===== config.mk =====
export PLATFORM = asap7
export DESIGN_NAME = keypad_scanner
export DESIGN_NICKNAME = d
export VERILOG_FILES = /design/src/rtl/keypad_scanner.sv
export SDC_FILE = /design/constraint.sdc
export NUM_CORES = 1
export LEC_CHECK = 0
export BUFFER_PORTS_ARGS = -buffer_cell BUFx2_ASAP7_75t_R
export CAP_MARGIN = 25
export CORE_ASPECT_RATIO = 1.2
export CORE_MARGIN = 1
export CORE_UTILIZATION = 62
export CORNER = BC
export DETAILED_ROUTE_END_ITERATION = 6
export GPL_TIMING_DRIVEN = 0
export PLACE_DENSITY = 0.85
export SLEW_MARGIN = 20
export SYNTH_ARGS = -nofsm -noshare
export SYNTH_HDL_FRONTEND = slang
export SYNTH_SLANG_ARGS = --single-unit

===== constraint.sdc =====
# times in ps, capacitances in fF
create_clock -name clk -period 340 [get_ports clk]
set_input_delay 17 -clock clk [delete_from_list [all_inputs] [get_ports clk]]
set_output_delay 17 -clock clk [all_outputs]
set_load 3 [all_outputs]

===== src/rtl/keypad_scanner.sv =====
// 4x4 active-low matrix keypad scanner with press/release debounce.
// Emits a single valid_key strobe with key = {row, col} per physical press.
module keypad_scanner #(
    parameter int SCAN_CYCLES     = 4,
    parameter int DEBOUNCE_CYCLES = 8
) (
    input  logic       clk,
    input  logic       rstn,
    input  logic [3:0] row_in,
    output logic [3:0] col_out,
    output logic       valid_key,
    output logic [3:0] key
);

    // state      | meaning
    // S_SCAN     | drive one column per dwell, sample synced rows on last dwell cycle
    // S_DEBOUNCE | column fixed, require DEBOUNCE_CYCLES stable cycles of the captured pattern
    // S_EMIT     | one-cycle valid_key strobe
    // S_RELEASE  | column fixed, wait for DEBOUNCE_CYCLES consecutive idle cycles
    typedef enum logic [1:0] {
        S_SCAN,
        S_DEBOUNCE,
        S_EMIT,
        S_RELEASE
    } state_t;

    localparam int CNT_MAX = (SCAN_CYCLES > DEBOUNCE_CYCLES) ? SCAN_CYCLES : DEBOUNCE_CYCLES;
    localparam int CW      = $clog2(CNT_MAX + 1);

    localparam logic [CW-1:0] SCAN_LAST = CW'(SCAN_CYCLES - 1);
    localparam logic [CW-1:0] DEB_LAST  = CW'(DEBOUNCE_CYCLES - 1);
    localparam logic [CW-1:0] CNT_SAT   = CW'(CNT_MAX);

    state_t        state, state_nxt;
    logic [3:0]    row_meta, rs;
    logic [CW-1:0] cnt, cnt_nxt, cnt_inc;
    logic [1:0]    col_idx, col_nxt;
    logic [3:0]    pat, pat_nxt;
    logic          emit_nxt;
    logic [3:0]    key_nxt;

    function automatic logic [1:0] low_row(input logic [3:0] p);
        logic [1:0] r;
        r = 2'd3;
        for (int i = 3; i >= 0; i--) begin
            if (!p[i]) r = 2'(i);
        end
        return r;
    endfunction

    assign cnt_inc = (cnt >= CNT_SAT) ? cnt : cnt + 1'b1;

    always_ff @(posedge clk or negedge rstn) begin
        if (!rstn) begin
            row_meta  <= 4'hF;
            rs        <= 4'hF;
            state     <= S_SCAN;
            cnt       <= '0;
            col_idx   <= 2'd0;
            pat       <= 4'hF;
            col_out   <= 4'b1110;
            valid_key <= 1'b0;
            key       <= 4'h0;
        end else begin
            row_meta  <= row_in;
            rs        <= row_meta;
            state     <= state_nxt;
            cnt       <= cnt_nxt;
            col_idx   <= col_nxt;
            pat       <= pat_nxt;
            col_out   <= ~(4'b0001 << col_nxt);
            valid_key <= emit_nxt;
            key       <= key_nxt;
        end
    end

    always_comb begin
        state_nxt = state;
        cnt_nxt   = cnt;
        col_nxt   = col_idx;
        pat_nxt   = pat;
        emit_nxt  = 1'b0;
        key_nxt   = key;
        case (state)
            S_SCAN: begin
                if (cnt >= SCAN_LAST) begin
                    cnt_nxt = '0;
                    if (rs == 4'hF) begin
                        col_nxt = col_idx + 2'd1;
                    end else begin
                        pat_nxt   = rs;
                        state_nxt = S_DEBOUNCE;
                    end
                end else begin
                    cnt_nxt = cnt_inc;
                end
            end
            S_DEBOUNCE: begin
                if (rs == 4'hF) begin
                    state_nxt = S_SCAN;
                    col_nxt   = col_idx + 2'd1;
                    cnt_nxt   = '0;
                end else if (rs != pat) begin
                    pat_nxt = rs;
                    cnt_nxt = '0;
                end else if (cnt >= DEB_LAST) begin
                    // key and strobe register together so key is valid in the strobe cycle
                    state_nxt = S_EMIT;
                    cnt_nxt   = '0;
                    emit_nxt  = 1'b1;
                    key_nxt   = {low_row(pat), col_idx};
                end else begin
                    cnt_nxt = cnt_inc;
                end
            end
            S_EMIT: begin
                state_nxt = S_RELEASE;
                cnt_nxt   = '0;
            end
            S_RELEASE: begin
                if (rs == 4'hF) begin
                    if (cnt >= DEB_LAST) begin
                        state_nxt = S_SCAN;
                        col_nxt   = col_idx + 2'd1;
                        cnt_nxt   = '0;
                    end else begin
                        cnt_nxt = cnt_inc;
                    end
                end else begin
                    cnt_nxt = '0;
                end
            end
            default: begin
                state_nxt = S_SCAN;
                cnt_nxt   = '0;
            end
        endcase
    end

endmodule


* Word level (Yosys, flattened, before mapping)
Cells that the tools add are included.
** Storage, ports and cells
- Bits in registers :: 29
- Input port bits :: 6
- Output and inout port bits :: 9
- Logic and storage cells :: 68
** Operators by class
- $add $sub $neg :: 2
- Order comparisons :: 3
- Eq/ne operators :: 13
- Shifts and indexed selects :: 1
- Multiplexer cells :: 32
- Bitwise gates (word level) :: 3
- Reductions and logical operators :: 5
** Operators by type and width (number)
- $mux W4 :: 10
- $mux W2 :: 13
- $pmux W4 S4 :: 1
- $ne A2 B2 Y1 const B :: 6
- $pmux W2 S4 :: 1
- $pmux W4 S2 :: 1
- $ne A3 B3 Y1 const B :: 2
- $pmux W2 S3 :: 1
- $reduce_and A6 Y1 :: 1
- $mux W1 :: 5
- $reduce_and A5 Y1 :: 1
- $add A4 B1 Y4 const B :: 1
- $eq A2 B2 Y1 const B :: 2
- $eq A4 B4 Y1 const B :: 1
- $ge A4 B2 Y1 const B :: 1
- $ge A4 B3 Y1 const B :: 1
- $ge A4 B4 Y1 const B :: 1
- $ne A4 B4 Y1 :: 1
- $not A4 Y4 :: 1
- $reduce_and A4 Y1 :: 1
- $shl A1 B2 Y4 const A :: 1
- $add A2 B1 Y2 const B :: 1
- $eq A2 B1 Y1 const B :: 1
- $logic_not A2 Y1 :: 1
- other kinds (2) :: 3

* Logic depth before layout (Yosys ltp)
Gate-level depths: netlist (run 1).
- Word-level depth :: 6
- Mapped depth :: 5
- Mapped depth without buffers :: 4

* Least setup slack after synthesis (run 1)
No wires, ideal clock.
- Path type :: reg-to-reg
- Start :: reg cnt[0]
- End :: reg key[3]
- Library setup time :: 15.3 ps
- Data arrival time :: 167.2 ps
- Data required time :: 324.7 ps
- Setup slack :: 157.6 ps
- Stages on the path, launching flop included :: 5
- Path buffers :: 0
- Period minus slack after synthesis :: 182.4 ps
- Path through :: DFFASRHQNx1 OR4x1 OR5x1 OR4x1 OAI21x1
** On the way
- Word-level cells in the longest chain between the ends :: 2
** Ends and longest elaborated chain
- start: declaration :: RTL line 36 : logic [CW-1:0] cnt, cnt_nxt, cnt_inc;
- start signal: assignment :: RTL line 68 : cnt <= cnt_nxt;
- $ge A4 B3 Y1 :: RTL line 106 : end else if (cnt >= DEB_LAST) begin
- $reduce_and A4 Y1 (no line)
- end signal: assignment :: RTL line 73 : key <= key_nxt;
- end: declaration :: RTL line 12 : output logic [3:0] key
Every way passes these cells.
A chain may end at the register's enable or synchronous reset.

* Worst setup path in the final report (run 1)
Ends and elaborated chain as after synthesis.

==> results of run 1 <==
-- worst paths after layout --
path	endpoint	depth (start not counted)
worst min-delay path	key[2]	2
worst min register to register	rs[1]	1
max in group asynchronous	pat[2]	2
min in group clk	row_meta[2]	4
worst max-delay path	key[3]	4
worst max register to register	key[3]	4
-- cell usage in the layout (no fill, tap or decap), types with 2 or more instances in the layout --
| cell | instances |
|---|---|
| TIEHIx1 | 28 |
| NAND2x1 | 9 |
| DFFASRHQNx1 | 28 |
| OR3x1 | 4 |
| AND4x1 | 2 |
| INVx1 | 22 |
| OA21x2 | 9 |
| OR4x1 | 2 |
| NAND3x1 | 3 |
| AND2x2 | 6 |
| NOR2x1 | 2 |
| OR5x1 | 2 |
| XNOR2x2 | 4 |
| OA22x2 | 6 |
| OR4x2 | 2 |
| XOR2x2 | 5 |
| BUFx2 | 31 |
| OAI21x1 | 2 |
-- state kept, by name, summed over array words and instances (netlist names) --
register	count
valid_key	1
row_meta	4
pat	4
cnt	3
col_idx	2
col_out	4
state	2
key	4
rs	4
-- routing by layer --
layer	track usage, %	part of all wire (%)	vias to the layer above
M6	0	0	0
M4	2.242	8.9	3
M1	-	-	483
M2	13.64	32	710
M5	1.503	0.69	0
M3	15.92	58	54
M7	0	0	-
-- power by group --
| group | switching, uW | leakage, uW | internal, uW |
|---|---|---|---|
| logic | 75.8 | 0.00824 | 106 |
| registers | 36.6 | 0.00322 | 146 |
| clock network | 37.0 | 0.000179 | 14.0 |
| total | 149 | 0.0116 | 266 |
-- per-stage QoR --
stage,utilization [%],instances,hold WS [ps],total power (uW)
final,81.09,223,0.2177,415.2
after global routing,81.09,223,1.678,429.3
after CTS,81.09,223,2.395,415.2
after detailed placement,76.98,206,18.11,363.2
after global placement,76.98,206,18.10,359.1
after floorplan,-,148,-8.792,336.3
-- cells by family after synthesis --
family / share of synthesized area (%)
AOI/OAI and AO/OA: 13.16
xor gates and xnor gates: 8.204
buffers and inverters: 5.987
DFF: 53.81
other: 0.2217
and+or+nand+nor: 18.63
-- repair_timing --
item	4_1_cts	5_1_grt
hold endpoints to repair	17	0
hold buffers	13	0
setup buffers	0	0
-- worst max-delay path, cell delays in order, from the launching register on --
cell and delay, ps:
DFFASRHQNx1 62, OR4x1 37, OR5x1 47, OR4x1 34
OAI21x1 7
-- area by class of cell --
cell class | count | area (um^2) | share of cell area (%)
Buffer | 2 | 0.2187 | 0.8945
Inverter | 22 | 0.9623 | 3.936
Multi-Input combinational cell | 68 | 7.888 | 32.26
Clock buffer | 3 | 0.2187 | 0.8945
Tie cell | 28 | 1.225 | 5.009
Clock inverter | 1 | 0.07290 | 0.2982
Timing Repair Buffer | 27 | 1.968 | 8.050
Sequential cell | 28 | 10.61 | 43.41
Tap cell | 44 | 1.283 | 5.247
==> results by group, run 1 <==
Outcome
  • Outcome: finished, final reports clean

Die
  • Core area: 30.15 um^2
  • Die X-Extent: between 7 and 8 um
  • Full die area: between 50 and 60 um^2
  • Die H: roughly 8.2 um
  • Initial Utilization: about two thirds
  • Row cnt: 22
  • IO Pins: 15

Clock network
  • Clock latency on the worst-skew pair: ~39 ps
  • CTS resizes: 0
  • Clock Path Buffers: 2
  • CTS buffer count: 3
  • H-tree levels: 1
  • Worst-path clk slew: 35 ps
  • CTS tree: built
  • Clock sinks: 28
  • Clock root cell: BUFx2

Timing
  • Rel. slew slack: ~68%
  • Clk_skew: around 4.2 ps
  • FMAX: 4986 MHz
  • Min Tclk post-route: approximately 200 ps
  • Tcrit/Tclk final: ~59%
  • Max Transition Viols Final: 0
  • Final Setup Violations: 0
  • RSZ-0062 raised after global routing: false
  • Hold Vio Cnt, Final: 0
  • Fin Setup TNS: 0 ps
  • Least-Margin Pin Slew: slightly above 100 ps
  • Final WS setup: approximately 140 ps

Critical path
  • Crit path kind: flop to flop
  • Worst Setup End Kind: flop
  • Startpoint types: flop
  • Crit-path max FO: 6
  • Reg2reg setup slack: roughly 140 ps
  • Worst path required time: 365 ps
  • RR Startpoint: cnt[0]
  • Crit path launch: cnt[0]
  • Worst Path Arrival: approximately 230 ps

Placed design
  • IO Port Bufs: 14
  • Post-DP HPWL: between 200 and 250 um
  • Final Wtd Congestion: just over 0.5
  • Place WS: ~150 ps
  • Area after DPL: between 20 and 25 um^2

Drt
  • Routed Antenna Nets: 0
  • TritonRoute pass-1 iters: 2
  • DR vias/cell: around 5.6
  • Avg WL per Cell: around 1.3 um
  • WL M4: 26 um
  • DRC viols: 0
  • Wire length on M3: 169 um
  • Routed Wire Length: approximately 290 um
  • DRT iter0 DRCs: 32
  • Vias after detailed routing: approximately 1.3k
  • M2 Wirelength: 93 um

Cells and area
  • Share of layout cells above drive strength 1: between 30% and 40%
  • Final Cell Area: 24.45 um^2
  • Area growth syn-to-layout: 23.95%
  • ANT cells: 0
  • Filler instances: between 100 and 150
  • Nets: 186

Yosys
  • Synth top area cells: DFFASRHQNx1, INVx1, OA21x2
  • Post-synth top area cell: DFFASRHQNx1
  • Cells after Synth: between 100 and 150
  • FF+latch count, synth: 28
  • Mapped Avg Cell Area: 0.1630 um^2
  • Synth cell count leaders: DFFASRHQNx1, INVx1, NAND2x1, OA21x2
  • Sequential area share after synthesis: between 50% and 60%
  • Ys async rst share: 100.0%
  • Synth warnings: 1
  • Mapped cell area: about 20 um^2
  • Unique masters post-synth: 29
  • Count leader, synth: DFFASRHQNx1
  • Top FF cell, synth: DFFASRHQNx1
  • Synth top area share: 53.81%

Hold path
  • Hold Path Class: input port to asynchronous set/reset pin

Power and ir drop
  • Leak: between 0.01 and 0.015 uW
  • Peak supply drop: between 10 and 15 mV
  • PD cells: roughly 17000 nW/um^2

GRT
  • Number of global-route vias before repair: ~1.2k
  • Largest net degree at the start of global routing: 29
  • Global-route wire length before repair: ~530 um
  • Global Route Usage Sum: 6.903%
  • Gr ovfl total: 0

Job
  • Max-cap violations: 0
(Power assumes the default switching activity.)
==> run 2, diff against run 1 <==
CORE_UTILIZATION = 58   (was 62)
PLACE_DENSITY = 0.8   (was 0.85)
clock period = 189 ps   (was 340 ps; I/O delays follow)
==> run 2 against run 1 <==
Final cell count rose by 7.2%. Global-route usage increased by 0.066 points. First-iteration DRC count is 78% lower. Utilization down 2.1 points. Maximum frequency up 7.3%. Critical path depth is the same. Clock-buffer cell count unchanged. Total power grew 89%. Combinational power up 110%. Wire length grew 15%. Worst setup slack lost 140 ps. Register-to-register slack got worse by 140 ps. Largest power group is now combinational logic.
==> results by group, run 2 (synthesis gave the netlist of run 1 again) <==
Job
  • Max-cap violations: 0 (unchanged)

Hold path
  • Hold Path Class: input port to flop
  • Hold EP: row_meta[2]
  • Hold path cells: 4
  • Hold_sp: row_in[2]

Drt
  • DR vias/cell: 5.552 (-0.95%)
  • DRT iter0 DRCs: 7 (-78%)
  • WL M4: 33 um (+27%)
  • Routed Wire Length: 335 um (+15%)
  • Routed Antenna Nets: 0 (unchanged)
  • Vias after detailed routing: 1327 (+6.2%)
  • DR top layer: M5
  • Avg WL per Cell: 1.402 um (+7.4%)
  • Wire length on M3: 191 um (+13%)
  • DRC viols: 0 (unchanged)
  • TritonRoute pass-1 iters: 2 (unchanged)
  • M2 Wirelength: 103 um (+11%)

Critical path
  • Crit path kind: flop to flop
  • Crit-path max FO: 5 (-1)
  • Startpoint types: flop
  • RR Startpoint: rs[0]
  • Critical-path cell list: OR4x2 > OR3x2 > AO21x2 > NAND3x1
  • Reg-to-reg endpoint: col_out[1]
  • Worst path bufs/invs: 0 (unchanged)
  • Max incr delay on CP: 60 ps (-3 ps)
  • CP delay by family, top: simple AND/OR/NAND/NOR gates
  • R2R depth: 4 (unchanged)
  • Worst Path Arrival: 211 ps (-15 ps)
  • Reg2reg setup slack: 2 ps (-137 ps)
  • Worst Setup End Kind: flop
  • Worst path required time: 213 ps (-152 ps)
  • Critical-path top delay cell: DFFASRHQNx1

Cells and area
  • Filler instances: 144 (+12%)
  • ANT cells: 0 (unchanged)
  • Final Cell Area: 25.97 um^2 (+6.2%)
  • Area growth syn-to-layout: 31.63%
  • Commonest non-fill, non-tap cells in the layout: BUFx2, DFFASRHQNx1, TIEHIx1
  • Finished Layout Cells: 239 (+7.2%)
  • Nets: 201 (+8.1%)
  • Share of layout cells above drive strength 1: 44.56% (+5.5 points)
  • Post-layout util: 79.02% (-2.1 points)
  • Commonest non-fill, non-tap cell in the layout: BUFx2

GRT
  • Largest net degree at the start of global routing: 17 (-41%)
  • Global Route Usage Sum: 6.970% (+0.066 points)
  • Global-route wire length before repair: 527 um (-0.19%)
  • Number of global-route vias before repair: 1186 (-1.0%)
  • Gr ovfl total: 0 (unchanged)

Clock network
  • H-tree levels: 1 (unchanged)
  • CTS buffer count: 3 (unchanged)
  • Clock sinks: 28 (unchanged)
  • Clock Path Buffers: 2 (unchanged)
  • Worst-path clk slew: 32 ps (-3 ps)
  • Clock latency on the worst-skew pair: 38 ps (about the same)
  • CTS tree: built
  • Clock root cell: BUFx2

Timing
  • Tcrit/Tclk final: 98.85% (+40 points)
  • FMAX: 5353 MHz (+7.3%)
  • Clk_skew: 3.754 ps (-0.4595 ps)
  • RSZ-0062 raised after global routing: true
  • Rel. slew slack: 78.68% (+11 points)
  • Min Hold Slack: 2.818 ps (+2.600 ps)
  • Fin Setup TNS: 0 ps (unchanged)
  • Hold Vio Cnt, Final: 0 (unchanged)
  • Least-Margin Pin Slew: 68.23 ps (-34.55 ps)
  • Min Tclk post-route: 186.8 ps (-13.72 ps)
  • Final Setup Violations: 0 (unchanged)
  • Max Transition Viols Final: 0 (unchanged)

Die
  • Initial Utilization: 60.03% (-5.4 points)
  • Die H: 8.388 um (+2.6%)
  • Full die area: 61.43 um^2 (+5.1%)
  • Die X-Extent: 7.323 um (+2.4%)
  • IO Pins: 15 (unchanged)
  • Row cnt: 23 (+4.5%)
  • Core area: 32.86 um^2 (+9.0%)

Placed design
  • Area after DPL: 23.27 um^2 (+0.25%)
  • IO Port Bufs: 14 (unchanged)
  • Post-DP HPWL: 218 um (about the same)
  • Final Wtd Congestion: 0.4792 (-5.4%)
  • Placed cell count: 208 (+0.97%)

Power and ir drop
  • Peak supply drop: 21.93 mV (+110%)
  • PD cells: 30250 nW/um^2 (+78%)
  • Leak: 0.01296 uW (+11%)

Outcome
  • Outcome: finished, final reports clean
run 2: cell count changes in the layout (fill, tap and decap cells not counted), sizes merged:
| cell | previous run | this run |
|---|---|---|
| INV | 23 | 22 |
| BUF | 32 | 47 |
run 2: final cells by class:
cell class / count / area [um^2] / area share [%]
sequential: 28 / 10.61 / 40.88
tap: 46 / 1.341 / 5.166
tie: 28 / 1.225 / 4.716
multi-input combinational: 68 / 8.077 / 31.11
clock buffer: 3 / 0.2187 / 0.8422
buffer: 2 / 0.2187 / 0.8422
inverter: 22 / 0.9623 / 3.706
timing repair buffer: 42 / 3.310 / 12.75
run 2: report_power, final:
| part | switching, uW | internal [uW] |
|---|---|---|
| logic | 166 | 221 |
| registers | 52.2 | 262 |
| clock network | 62.2 | 21.9 |
| total | 280 | 505 |
run 2: worst max-delay path by stage:
stage	cells after the start	end	slack [ps]	start
after global routing	4	col_idx[0]	-1	rs[0]
after detailed placement	4	col_out[1]	-2	rs[0]
after floorplan	4	key[3]	7	cnt[0]
after CTS	4	col_out[1]	0.03	rs[2]
final	4	col_out[1]	2	rs[0]
after global placement	4	key[3]	-1	cnt[0]
run 2: layer usage:
| metal | vias to the layer above | track usage, % |
|---|---|---|
| M7 | - | 0 |
| M6 | 0 | 0 |
| M5 | 0 | 2.091 |
| M4 | 5 | 2.663 |
| M3 | 73 | 16.65 |
| M2 | 737 | 12.22 |
| M1 | 512 | - |
run 2: timing repair:
action                                  4_1_cts  5_1_grt
hold buffers                                 15        0
resized for setup                             2        0
setup buffers                                 9        4
endpoints found under the setup margin       12       12
pin swaps                                     2        6
hold endpoints to repair                     23        0
run 2: through the flow:
| stage | worst slack, ps | power, uW |
|---|---|---|
| after global placement | -1.274 | 647.2 |
| final | 2.179 | 785.5 |
| after CTS | 0.02855 | 772.6 |
| after floorplan | 6.575 | 604.9 |
| after global routing | -1.314 | 807.4 |
| after detailed placement | -2.301 | 655.5 |
run 2: worst reg2reg max path, stage delays in order, from the launching register on:
cell and delay [ps]:
DFFASRHQNx1 60, OR4x2 42, OR3x2 32, AO21x2 28, NAND3x1 13
==> run 3, diff against run 2 <==
--- a/config.mk
+++ b/config.mk
@@ -9,3 +9,2 @@
 export CAP_MARGIN = 25
-export CORE_ASPECT_RATIO = 1.2
 export CORE_MARGIN = 1
@@ -14,3 +13,2 @@
 export DETAILED_ROUTE_END_ITERATION = 6
-export GPL_TIMING_DRIVEN = 0
 export PLACE_DENSITY = 0.8
==> constraint.sdc (replaced) <==
# times in ps, capacitances in fF
create_clock -name clk -period 189 [get_ports clk]
set_input_delay 0 -clock clk [delete_from_list [all_inputs] [get_ports clk]]
set_output_delay 0 -clock clk [all_outputs]
set_load 3 [all_outputs]
==> run 3 against run 2 <==
Hold slack worse by 0.26 ps. Combinational power is 5.9% higher. Sequential cell count stayed put. Non-clock buffer count is 9 higher. Utilization is 1.8 points higher. Clock skew is 1.6 ps higher. Global-route usage is 0.14 points higher. Worst setup slack worse by 1.3 ps. Maximum frequency is 0.68% lower. Largest cell class unchanged. Highest routed layer unchanged.
==> results by group, run 3 (synthesis gave the netlist of run 1 again) <==
Outcome
  • Outcome: finished, final reports clean

Cells and area
  • Nets: 210 (+4.5%)
  • ANT cells: 0 (unchanged)
  • Post-layout util: 80.82% (+1.8 points)
  • Share of layout cells above drive strength 1: 47.29% (+2.7 points)
  • Commonest non-fill, non-tap cells in the layout: BUFx2, DFFASRHQNx1, TIEHIx1
  • Final Cell Area: 26.48 um^2 (+2.0%)
  • Area growth syn-to-layout: 34.22%
  • Filler instances: 131 (-9.0%)
  • Commonest non-fill, non-tap cell in the layout: BUFx2

Critical path
  • Worst Setup End Kind: flop
  • Crit path kind: flop to flop
  • Worst path required time: 212 ps (about the same)
  • Crit-path max FO: 5 (unchanged)
  • Worst Path Arrival: 211 ps (about the same)
  • Startpoint types: flop

Clock network
  • H-tree levels: 1 (unchanged)
  • Worst-path clk slew: 35 ps (+3 ps)
  • Clock latency on the worst-skew pair: 39 ps (about the same)
  • CTS tree: built
  • Clock sinks: 28 (unchanged)
  • CTS buffer count: 3 (unchanged)
  • Clock root cell: BUFx2
  • Clock Path Buffers: 2 (unchanged)

Hold path
  • Hold Path Class: input port to asynchronous set/reset pin

Timing
  • FMAX: 5316 MHz (-0.68%)
  • Hold Vio Cnt, Final: 0 (unchanged)
  • Final Setup Violations: 0 (unchanged)
  • Min Hold Slack: 2.559 ps (-0.2590 ps)
  • Least-Margin Pin Slew: 59.24 ps (-8.995 ps)
  • Clk_skew: 5.362 ps (+1.608 ps)
  • Rel. slew slack: 81.49% (+2.8 points)
  • Min Tclk post-route: 188.1 ps (+1.288 ps)
  • Fin Setup TNS: 0 ps (unchanged)
  • Max Transition Viols Final: 0 (unchanged)
  • Tcrit/Tclk final: 99.53% (+0.68 points)
  • RSZ-0062 raised after global routing: true

Power and ir drop
  • Leak: 0.01355 uW (+4.6%)
  • Peak supply drop: 23.18 mV (+5.7%)
  • PD cells: 31180 nW/um^2 (+3.1%)
  • Power, Total: 825.7 uW (+5.1%)

Placed design
  • IO Port Bufs: 14 (unchanged)
  • Area after DPL: 24.25 um^2 (+4.2%)
  • Post-DP HPWL: 234.5 um (+7.6%)
  • Final Wtd Congestion: 0.4987 (+4.1%)

GRT
  • GR Util M4: 2.569% (-0.093 points)
  • Global Route Usage Sum: 7.105% (+0.14 points)
  • Gr busiest metal: M3
  • M2 Resource Use GR: 13.83% (+1.6 points)
  • Largest net degree at the start of global routing: 17 (unchanged)
  • Gr ovfl total: 0 (unchanged)
  • Number of global-route vias before repair: 1329 (+12%)
  • Global-route wire length before repair: 547 um (+3.8%)
  • Global Route M3 Usage: 16.65% (about the same)

Die
  • Row cnt: 21 (-8.7%)
  • Full die area: 61.32 um^2 (-0.16%)
  • Die H: 7.831 um (-6.6%)
  • IO Pins: 15 (unchanged)
  • Core area: 32.76 um^2 (-0.31%)
  • Initial Utilization: 60.21% (+0.19 points)
  • Die X-Extent: 7.831 um (+6.9%)

Drt
  • Avg WL per Cell: 1.327 um (-5.4%)
  • Routed Wire Length: 325 um (-3.0%)
  • Routed Antenna Nets: 0 (unchanged)
  • DRT iter0 DRCs: 30 (+23)
  • TritonRoute pass-1 iters: 2 (unchanged)
  • DRC viols: 0 (unchanged)
  • DR vias/cell: 5.437 (-2.1%)
  • Vias after detailed routing: 1332 (+0.38%)

Job
  • Max-cap violations: 0 (unchanged)
-- run 3: final cells by class --
class                      instances  area, um^2  area share, %
tap                               42       1.225          4.626
multi-input combinational         68       7.917          29.90
clock buffer                       4      0.3937          1.487
tie                               28       1.225          4.626
sequential                        28       10.61          40.09
timing repair buffer              53       4.141          15.64
inverter                          22      0.9623          3.634
-- run 3: path summary, 6_finish.rpt --
kind	from	end	slack, ps	cells past startpoint
setup / recovery	state[0]	col_out[1]	0.9	5
hold / removal	rstn	pat[3]	3	4
setup reg to reg	state[0]	col_out[1]	0.9	5
hold reg to reg	row_meta[0]	rs[0]	32	1
max in group asynchronous	rstn	pat[0]	117	5
min in group clk	row_in[3]	row_meta[3]	4	5
-- run 3: worst max-delay path, cell delays in order (launching register included) --
cell and delay, ps:
DFFASRHQNx1 53, BUFx3 18, OR5x1 33, AO21x2 25, AO21x2 27, NAND3x1 16
-- run 3: report_power, final --
group	internal [uW]	total, uW	leakage (uW)	switching (uW)
sequential	262	306	0.00322	43.6
clock	45.7	110	0.000283	64.1
combinational	235	410	0.0101	175
-- run 3: metal layers --
layer	routed length, um	share of wire (%)	up-vias
M7	0	0	-
M5	6	1.8	0
M2	108	33	732
M1	-	-	531
M4	28	8.6	10
M3	181	56	59
M6	0	0	0
-- run 3: through the flow --
step | std cells | worst slack [ps]
6_report | 245 | 0.8902
5_1_grt | 245 | -0.4819
4_1_cts | 242 | 0.6136
3_5_place_dp | 217 | 4.008
3_3_place_gp | 217 | 8.155
2_1_floorplan | 148 | 6.575
-- run 3: what timing repair did --
action,4_1_cts,5_1_grt
setup buffers,1,3
gates cloned,0,0
pin swaps,0,3
setup endpoints to repair,3,4
endpoints found under the hold margin,32,0
resized for setup,0,2
hold buffers,20,0
